==> src/rtl/uart_tx_byte.sv <==
// Byte-wide async serial transmitter (8N1 / 8E1, 1 or 2 stop bits) with a
// valid/ready input handshake and a registered, idle-high tx pin.
module uart_tx_byte #(
  parameter int CLK_HZ    = 27000000,
  parameter int BAUD      = 115200,
  parameter int PARITY_EN = 0,
  parameter int STOP_BITS = 1
) (
  input  logic       clk,
  input  logic       rst_n,
  input  logic [7:0] tx_data,
  input  logic       tx_valid,
  output logic       tx_ready,
  output logic       tx,
  output logic       busy,
  output logic       tx_done
);

  localparam int CLKS_PER_BIT = CLK_HZ / BAUD;
  localparam int CNT_W        = (CLKS_PER_BIT < 2) ? 1 : $clog2(CLKS_PER_BIT);
  localparam logic [CNT_W-1:0] BAUD_LAST = CNT_W'(CLKS_PER_BIT - 1);
  localparam logic [2:0]       STOP_LAST = 3'(STOP_BITS - 1);

  if (CLKS_PER_BIT < 2) begin : g_bad_baud
    $error("uart_tx_byte: CLK_HZ/BAUD must be at least 2");
  end
  if (STOP_BITS != 1 && STOP_BITS != 2) begin : g_bad_stop
    $error("uart_tx_byte: STOP_BITS must be 1 or 2");
  end

  typedef enum logic [2:0] {
    S_IDLE,
    S_START,
    S_DATA,
    S_PARITY,
    S_STOP
  } state_t;

  state_t           state_q, state_n;
  logic [CNT_W-1:0] baud_q, baud_n;
  logic [2:0]       bit_q, bit_n;
  logic [7:0]       shreg_q, shreg_n;
  logic             par_q, par_n;
  logic             tx_q, tx_n;
  logic             baud_tick;

  assign baud_tick = (baud_q == BAUD_LAST);

  always_comb begin
    // NOTE: every next-state variable gets its hold value first, so no path
    // through the case below can leave one unassigned and infer a latch.
    state_n = state_q;
    baud_n  = baud_q;
    bit_n   = bit_q;
    shreg_n = shreg_q;
    par_n   = par_q;

    if (state_q != S_IDLE) begin
      baud_n = baud_tick ? '0 : baud_q + CNT_W'(1);
    end

    case (state_q)
      S_IDLE: begin
        if (tx_valid) begin
          state_n = S_START;
          shreg_n = tx_data;
          par_n   = ^tx_data;
          baud_n  = '0;
          bit_n   = '0;
        end
      end
      S_START: begin
        if (baud_tick) begin
          state_n = S_DATA;
          bit_n   = '0;
        end
      end
      S_DATA: begin
        if (baud_tick) begin
          shreg_n = {1'b0, shreg_q[7:1]};
          if (bit_q == 3'd7) begin
            state_n = (PARITY_EN != 0) ? S_PARITY : S_STOP;
            bit_n   = '0;
          end else begin
            bit_n = bit_q + 3'd1;
          end
        end
      end
      S_PARITY: begin
        if (baud_tick) begin
          state_n = S_STOP;
          bit_n   = '0;
        end
      end
      S_STOP: begin
        if (baud_tick) begin
          if (bit_q == STOP_LAST) begin
            state_n = S_IDLE;
          end else begin
            bit_n = bit_q + 3'd1;
          end
        end
      end
      default: state_n = S_IDLE;
    endcase

    // The pin level is derived from the state being entered, so it can be
    // registered alongside the state and still line up with each bit slot.
    case (state_n)
      S_START:  tx_n = 1'b0;
      S_DATA:   tx_n = shreg_n[0];
      S_PARITY: tx_n = par_n;
      default:  tx_n = 1'b1;
    endcase
  end

  always_ff @(posedge clk) begin
    // NOTE: sequential state uses non-blocking assignments so every register
    // samples the pre-edge values regardless of statement order.
    if (!rst_n) begin
      state_q <= S_IDLE;
      baud_q  <= '0;
      bit_q   <= '0;
      shreg_q <= '0;
      par_q   <= 1'b0;
      tx_q    <= 1'b1;
    end else begin
      state_q <= state_n;
      baud_q  <= baud_n;
      bit_q   <= bit_n;
      shreg_q <= shreg_n;
      par_q   <= par_n;
      tx_q    <= tx_n;
    end
  end

  assign tx       = tx_q;
  assign tx_ready = (state_q == S_IDLE);
  assign busy     = (state_q != S_IDLE);
  assign tx_done  = (state_q == S_STOP) && (bit_q == STOP_LAST) && baud_tick;

endmodule

==> config.mk <==
export PLATFORM = ihp-sg13g2
export DESIGN_NAME = uart_tx_byte
export DESIGN_NICKNAME = d
export VERILOG_FILES = /design/src/rtl/uart_tx_byte.sv
export SDC_FILE = /design/constraint.sdc
export NUM_CORES = 1
export LEC_CHECK = 0
export BUFFER_PORTS_ARGS = -buffer_cell sg13g2_buf_2
export CORE_MARGIN = 20
export CORE_UTILIZATION = 63
export CTS_BUF_LIST = sg13g2_buf_16
export CTS_CLUSTER_SIZE = 8
export DETAILED_ROUTE_END_ITERATION = 6
export PLACE_DENSITY = 0.86
export SETUP_SLACK_MARGIN = 0.3
export SLEW_MARGIN = 10
export SYNTH_ARGS = -nofsm -noshare
export SYNTH_HDL_FRONTEND = slang
export SYNTH_SLANG_ARGS = --single-unit
==> constraint.sdc <==
create_clock -name clk -period 2.9 [get_ports clk]
set_input_delay 0.58 -clock clk [delete_from_list [all_inputs] [get_ports clk]]
set_output_delay 0.58 -clock clk [all_outputs]
set_load 0.01 [all_outputs]
# After elaboration in Yosys (flattened, before gate mapping)
# Index checks and enable logic that the tools add are counted.
totals:
  regBits: 24
  latch_bits: 0
  ramBits: 0
  rom_bits: 0
  output_inout_bits: 4
  mem_count: 0
op_classes:
  n_addsub: 2
  multipliers: 0
  div_mod_pow: 0
  n_lt_le_gt_ge: 0
  n_eq_ne: 14
  shift: 0
  n_mux: 25
  bitwise_logic: 0
  n_reduce_logical: 11
op_table:
  columns: ["cell", "count"]
  rows:
  - ["8-bit two-way mux", 6]
  - ["3-bit two-way mux", 13]
  - ["8-bit one-hot mux with 2 select lines", 1]
  - ["3-bit one-hot mux with 5 select lines", 1]
  - ["3-bit by 2-bit equality test with 1-bit output, second input constant", 4]
  - ["3-bit one-hot mux with 4 select lines", 1]
  - ["8-bit by 1-bit adder with 8-bit output, second input constant", 1]
  - ["8-bit equality test, second input constant", 1]
  - ["2-bit inequality test, second input constant", 4]
  - ["8-bit parity", 1]
  - ["3-bit by 1-bit equality test with 1-bit output, second input constant", 2]
  - ["3-bit equality test, second input constant", 2]
  - ["3-bit zero test", 2]
  - ["6-bit AND reduction", 1]
  - ["4-bit nonzero test", 1]
  - ["3-bit by 1-bit adder with 3-bit output, second input constant", 1]
  - ["1-bit one-hot mux with 3 select lines", 1]
  - ["3-bit AND reduction", 1]
  - ["3-bit nonzero test", 1]
  - ["1-bit logical AND", 2]
  - ["1-bit two-way mux", 2]
  - ["2-bit by 1-bit inequality test with 1-bit output, second input constant", 1]
  - ["2-bit nonzero test", 1]
  - ["2-bit OR reduction", 1]

# Longest topological paths before layout
# Gate-level depths: netlist (run 1).
logic_depth:
  word_depth: 6
  ltp_mapped: 7
  depth_no_buf: 6

# Least setup slack after synthesis (run 1)
# Ideal clock, no wire load.
synth_path:
  path_type: "input-to-reg"
  from: "input port tx_valid"
  to: "register tx_q, in the netlist tx"
  setup_ns: 0.123
  arrival_ns: 1.279
  setup_slack_ns: 1.498
  cell_stages: 6
  path_cell_list: "inv_1 > nor4_1 > mux2_1 > mux2_2 > nor3_2 > o21ai_1"
synth_between:
  elab_chain_cells: 4
  elab_cells_between_ends: 10
synth_rtl:
  columns: ["item", "line_no", "text"]
  rows:
  - ["start, declared", "12", "input logic tx_valid,"]
  - ["3-bit two-way mux", "64", "if (tx_valid) begin"]
  - ["3-bit one-hot mux with 5 select lines", "62", "case (state_q)"]
  - ["3-bit by 2-bit equality test with 1-bit output or 3-bit by 1-bit equality test with 1-bit output (tied branches)", "109", "case (state_n)"]
  - ["1-bit one-hot mux with 3 select lines *", "109", null]
  - ["end signal, assigned", "133", "tx_q <= tx_n;"]
  - ["end, declared", "44", "logic tx_q, tx_n;"]
# Every way passes the cells marked *; elsewhere a longest branch is shown, timed or not. The select of a mux whose other input is x is not followed.
# A chain may end at the register's enable or synchronous reset.

# Worst setup path after layout (run 1)
layout_path:
  from: "register baud_q[3]"
  to: "output port tx_done"
layout_between:
  elab_chain_cells: 2
layout_rtl:
  columns: ["item", "line_no", "text"]
  rows:
  - ["start, declared", "40", "logic [CNT_W-1:0] baud_q, baud_n;"]
  - ["start signal, assigned", "129", "baud_q <= baud_n;"]
  - ["8-bit equality test", "47", "assign baud_tick = (baud_q == BAUD_LAST);"]
  - ["1-bit logical AND", "140", "assign tx_done = (state_q == S_STOP) && (bit_q == STOP_LAST) && baud_tick;"]
  - ["end, declared", "16", "output logic tx_done"]
# No other way between the ends.

==> summary.md, run 1 <==
| Metric | Value |
|---|---|
| IR Drop Worst-Case VDD | about 2300 uV |
| Fill count | about 160 |
| IO Pins | 15 |
| FF-to-FF setup slack | about 1.5 ns |
| Fmax | just under 600 MHz |
| Critical Path Source Type | flip-flop |
| Clk pin slew, worst setup/hold paths | 0.02 ns |
| Share of cells above drive strength 1 | between 10% and 20% |
| Clk_skew | about 0.0022 ns |
| Total gr overflow | 0 |
| Synth Warn # | 1 |
| Die X | 103 um |
| CP max FO | 4 |
| Sum of negative setup slack | 0 ns |
| Final min period | around 1.7 ns |
| Worst setup EP type | output pin |
| Tap cell count | 0 |
| Final Max Slew Viols | 0 |
| Critical Path RT | about 2.3 ns |
| Synth top area share | between 40% and 50% |
| Worst R2R Path Depth | 7 |
| Vias per cell | approximately 6 |
| Final instance area | ~3000 um2 |
| Yosys cell types | 30 |
| CTS tree | done |
| Clock buffer depth | 2 |
| Number of synthesized register bits | 24 |
| Syn Std Cell Area | between 2000 and 3000 um2 |
| Cell Pwr Density | approximately 290 nW/um2 |
| Worst-margin pin slew | ~0.42 ns |
| CTS buffer count | 5 |
| Core area | approximately 3800 um2 |
| H-tree Lvls | 2 |
| Sequential fraction of the synthesis area | ~47% |
| Initial DRC Count | 74 |
| # port buffers | 14 |
| Post-CTS Resized | 0 |
| Area grow syn2layout | 19.1% |
| WL Metal2 | around 2400 um |
| Cells after Synth | between 150 and 200 |
| Post-Syn Area per Cell | about 16 um2 |
| Reg-to-reg endpoint | baud_q[3] |
| HP Start | shreg_q[6] |
| Die Area | about 11000 um2 |
| Commonest cells in the netlist | dfrbpq_1, a21oi_1, nor2_1, nand2_1, o21ai_1 |
| Global Route Usage Sum | between 6 and 7% |
| Pleak | ~68 nW |
| Slew headroom | between 80% and 90% |
| # hold bufs at CTS | 0 |
| Sink Count | 24 |
| RSZ-0062 raised after global routing | no |
| Die Ht | between 100 and 150 um |
| FP Rows | 16 |
| Most common cell in the netlist | dfrbpq_1 |
| Starting Density | 66.4% |
| Area after DPL | between 2000 and 3000 um2 |
| Critical Path End | tx_done |
| Top cell type by total area after synthesis | dfrbpq_1 |
| Routed vias | between 1000 and 1500 |
| Ant diodes | 0 |
| DP Wirelength | 3220 um |
| Final period utilization | around three fifths |
| Data arrival time of the critical path | about 1.2 ns |
| DRT antenna net count | 0 |
| Multi-input logic area | approximately 1200 um2 |
| Storage element area | between 1000 and 1500 um2 |
| Worst min path class | reg -> reg |
| Worst Setup SP | baud_q[3] |
| Clock Latency Late Sink | 0.13 ns |
| Setup CP Type | reg -> out |
| Root Buffer Master | buf_16 |
| Final Hold Vio Count | 0 |
| Max-Cap Viols | 0 |
| R2r startpoint | state_q[0] |
| Drc violations | 0 |
| Initial antenna violation count | 0 |
| Postcts setup bufs | 0 |
| Max-fanout violation count | 0 |
| First-pass GRT wire length | 7390 um |
| Main synth FF type | dfrbpq_1 |
| Avg WL per Cell | about 21 um |
| Largest net degree at the start of global routing | 9 |
| RePlAce Congestion | between 0.5 and 0.6 |
| DR WL Metal4 | about 98 um |
| Endpoints failing setup | 0 |
| Routed Metal3 length | 1720 um |
| Final WL | between 4000 and 5000 um |
| Vias in the first global route | 1272 |
| Nets | roughly 210 |
| Top post-synthesis cells by area | dfrbpq_1, a21oi_1, nor2_1, nand2_1, xnor2_1 |
| First-pass DRT Iterations | 4 |
| Status | finished clean |
==> kinds of logic after synthesis <==
group           Yosys count  share of synthesized area, %
other cells               1                         0.288
compound gates           45                          17.5
mux                       2                          1.51
xor+xnor                  7                          4.03
buf+inv                  12                          4.60
simple gates             68                          25.5
flops                    24                          46.6
==> worst max-delay path, cell delays in order, from the launching register on <==
cell and delay [ns]:
dfrbpq_1 0.21, nand4_1 0.17, nor4_1 0.32, nand2_1 0.14, nor2_1 0.08, buf_2 0.10
==> metrics by stage <==
step	hold WS [ns]	worst slack, ns	total power [mW]	std cells	utilization, %
2_1_floorplan	0.275	1.50	0.513	182	-
3_3_place_gp	0.287	1.27	0.527	196	73.0
3_5_place_dp	0.293	1.23	0.529	196	73.0
4_1_cts	0.300	1.19	0.876	201	79.0
5_1_grt	0.319	1.05	0.898	201	79.0
6_report	0.297	1.16	0.872	201	79.0
==> worst min path at each step <==
stage	to	slack, ns	cells after the start
after global placement	shreg_q[3]	0.29	2
after detailed placement	shreg_q[2]	0.29	2
after floorplan	tx	0.28	2
after global routing	shreg_q[4]	0.32	2
final	shreg_q[6]	0.30	2
after CTS	shreg_q[6]	0.30	2
==> cell type report <==
class,instances,share of cell area [%]
Tie cell,24,5.80
Inverter,6,1.09
Timing Repair Buffer,20,5.68
Clock buffer,5,7.55
Multi-Input combinational cell,122,40.8
Sequential cell,24,39.1
==> metal layers <==
| metal | vias up | track usage, % | share of wire (%) |
|---|---|---|---|
| Metal5 | - | 0 | 0 |
| Metal4 | 0 | 0 | 2.3 |
| Metal2 | 563 | 17.8 | 57 |
| Metal1 | 647 | - | - |
| Metal3 | 32 | 8.25 | 40 |
==> placed cells by master (no fill, tap or decap) <==
cell	synthesis	final
nor2b_1	1	1
tiehi	1	24
a21oi_1	22	22
a22oi_1	8	8
nor4_1	2	2
inv_1	6	6
mux2_1	1	1
buf_2	0	14
nand3b_1	8	8
nor3_2	2	2
nor2_1	16	16
or4_1	1	1
buf_1	3	6
a221oi_1	1	1
nand2_1	14	14
nand2b_1	4	4
or2_1	1	1
nand3_1	4	4
and2_1	5	5
a21o_1	4	4
mux2_2	1	1
nor3_1	3	3
buf_16	0	5
o21ai_1	10	10
nand4_1	4	4
and4_1	1	1
xnor2_1	7	7
dfrbpq_1	24	24
nor2_2	1	1
nor4_2	1	1
==> sequential cells by signal, indices dropped and copies added (netlist names) <==
| name | flops |
|---|---|
| bit_q | 3 |
| shreg_q | 8 |
| state_q | 3 |
| baud_q | 8 |
| tx | 1 |
| par_q | 1 |
==> report_power, final <==
part | total [mW] | internal (mW) | switching, mW
combinational | 0.0597 | 0.0241 | 0.0356
clock | 0.344 | 0.251 | 0.0936
sequential | 0.468 | 0.463 | 0.00514
Power figures use the tool's default switching activity.
==> inputs of run 2 (changes only) <==
- CORE_UTILIZATION: 63 -> 58
- PLACE_DENSITY: 0.86 -> 0.8
- clock period: 2.9 -> 1.69 ns (I/O delays scaled with it)
==> summary.md, run 2 (synthesized netlist as in run 1, its figures left out) <==
| Metric | Value |
|---|---|
| Cell Pwr Density | 491 nW/um2 (was 290 nW/um2) |
| Die Ht | 106 um (was 103 um) |
| Die X | 106 um (was 103 um) |
| First-pass GRT wire length | 7010 um (was 7390 um) |
| Final worst setup slack | 0.349 ns (was 1.16 ns) |
| Worst hold slack | 0.303 ns (was 0.297 ns) |
| Ant diodes | 0 (unchanged) |
| Endpoints failing setup | 0 (unchanged) |
| Storage element area | 1180 um2 (unchanged) |
| CTS tree | done (unchanged) |
| Critical Path RT | 1.70 ns (was 2.32 ns) |
| Critical Path Source Type | flip-flop (unchanged) |
| CP max FO | 6 (was 4) |
| First-pass DRT Iterations | 4 (unchanged) |
| Pleak | 75.7 nW (was 67.8 nW) |
| FF-to-FF setup slack | 0.35 ns (was 1.45 ns) |
| Fill count | 169 (was 161) |
| Fmax | between 700 and 800 MHz |
| Drc violations | 0 (unchanged) |
| Multi-input logic area | 1240 um2 (was 1220 um2) |
| Nets | 219 (was 214) |
| IR Drop Worst-Case VDD | 2670 uV (was 2320 uV) |
| H-tree Lvls | 2 (unchanged) |
| Largest net degree at the start of global routing | 9 (unchanged) |
| Final min period | around 1.3 ns |
| Data arrival time of the critical path | 1.35 ns (was 1.16 ns) |
| Worst R2R Path Depth | 6 (was 7) |
| DRT antenna net count | 0 (unchanged) |
| # port buffers | 14 (unchanged) |
| Vias per cell | 6.07 (was 6.18) |
| RSZ-0062 raised after global routing | yes (was no) |
| Clock Latency Late Sink | 0.13 ns (about the same) |
| Initial antenna violation count | 0 (unchanged) |
| FP Rows | 16 (unchanged) |
| Share of cells above drive strength 1 | 13.1% (was 11.9%) |
| Status | finished clean (unchanged) |
| Final period utilization | between 70% and 80% |
| Final core occ | 76.9% (was 79.0%) |
| Slew headroom | 90.8% (was 83.4%) |
| Clk_skew | 0.00174 ns (was 0.00219 ns) |
| Final WL | 4290 um (was 4240 um) |
| IO Pins | 15 (unchanged) |
| Die Area | 11200 um2 (was 10700 um2) |
| Reg-to-reg endpoint | tx (was baud_q[3]) |
| Dpl ws | 0.321 ns (was 1.23 ns) |
| Setup CP Type | reg -> reg (was reg -> out) |
| Core area | 3980 um2 (was 3800 um2) |
| Max-Cap Viols | 0 (unchanged) |
| Vias in the first global route | 1231 (was 1272) |
| Tap cell count | 0 (unchanged) |
| Biggest regs | baud_q (8), shreg_q (8) (unchanged) |
| HP Start | shreg_q[4] (was shreg_q[6]) |
| Hold EP | shreg_q[4] (was shreg_q[6]) |
| Sum of negative setup slack | 0 ns (unchanged) |
| R2r startpoint | baud_q[7] (was state_q[0]) |
| Clock buffer depth | 2 (unchanged) |
| RePlAce Congestion | 0.482 (was 0.513) |
| Root Buffer Master | buf_16 (unchanged) |
| Initial DRC Count | 64 (was 74) |
| Hold path cells | 2 (unchanged) |
| Avg WL per Cell | 20.8 um (was 21.1 um) |
| CTS buffer count | 5 (unchanged) |
| Routed vias | 1250 (was 1242) |
| Most frequent cells in the layout | dfrbpq_1, tiehi, a21oi_1, nor2_1, buf_2 (was dfrbpq_1, tiehi, a21oi_1, nor2_1) |
| Global Route Usage Sum | 5.63% (was 6.18%) |
| Worst min path class | reg -> reg (unchanged) |
| Worst setup EP type | flip-flop (was output pin) |
| Worst-margin pin slew | 0.232 ns (was 0.417 ns) |
| DP Wirelength | 3220 um (about the same) |
| Area grow syn2layout | 21.2% (was 19.1%) |
| Total gr overflow | 0 (unchanged) |
| Clk pin slew, worst setup/hold paths | 0.02 ns (about the same) |
| Max-fanout violation count | 0 (unchanged) |
| Sink Count | 24 (unchanged) |
| Final Max Slew Viols | 0 (unchanged) |
| Final Hold Vio Count | 0 (unchanged) |
| Starting Density | 63.5% (was 66.4%) |
[run 2: how the worst max path moves through the flow]
stage            endpoint  cells after the start  slack, ns  startpoint
2_1_floorplan          tx                      7       0.33   baud_q[0]
3_3_place_gp   shreg_q[1]                      8       0.39    tx_valid
3_5_place_dp   shreg_q[3]                      7       0.32   baud_q[0]
4_1_cts        shreg_q[3]                      7       0.29   baud_q[0]
5_1_grt        shreg_q[2]                      7       0.25  state_q[0]
6_report               tx                      6       0.35   baud_q[7]
[run 2: stage by stage]
step           cell area, um2  instances  total power, mW
6_report                 3060        206             1.50
3_5_place_dp             2790        198            0.910
4_1_cts                  3030        203             1.51
3_3_place_gp             2790        198            0.907
5_1_grt                  3060        206             1.55
2_1_floorplan            2690        182            0.879
[run 2: what timing repair did]
action / CTS / global route
setup endpoints to repair: 1 / 12
hold buffers: 0 / 0
gates resized for setup: 1 / 2
setup buffers: 0 / 3
pin swaps: 0 / 2
[run 2: final cells by class]
type	count	area share, %
multi-input cells	122	40.6
flip-flops and latches	24	38.4
clock buffers	5	7.41
repair buffers	25	6.82
tie cells	24	5.69
inverters	6	1.07
[run 2: report_power, final]
group	internal (mW)	switching, mW	total (mW)
clock	0.430	0.163	0.594
sequential	0.794	0.0104	0.805
combinational	0.0424	0.0602	0.103
[run 2: routing by layer]
metal / wire length, um / share of wire (%) / up-vias / track usage [%]
Metal1: - / - / 652 / -
Metal2: 2320 / 54 / 566 / 14.8
Metal3: 1850 / 43 / 32 / 8.49
Metal4: 126 / 2.9 / 0 / 0
Metal5: 0 / 0 / - / 0
[run 2: worst max-delay path: stages (launching register included)]
cell,delay (ns)
dfrbpq_1,0.20
nand4_1,0.17
or4_1,0.30
nor4_2,0.15
mux2_2,0.23
nor3_2,0.10
o21ai_1,0.06
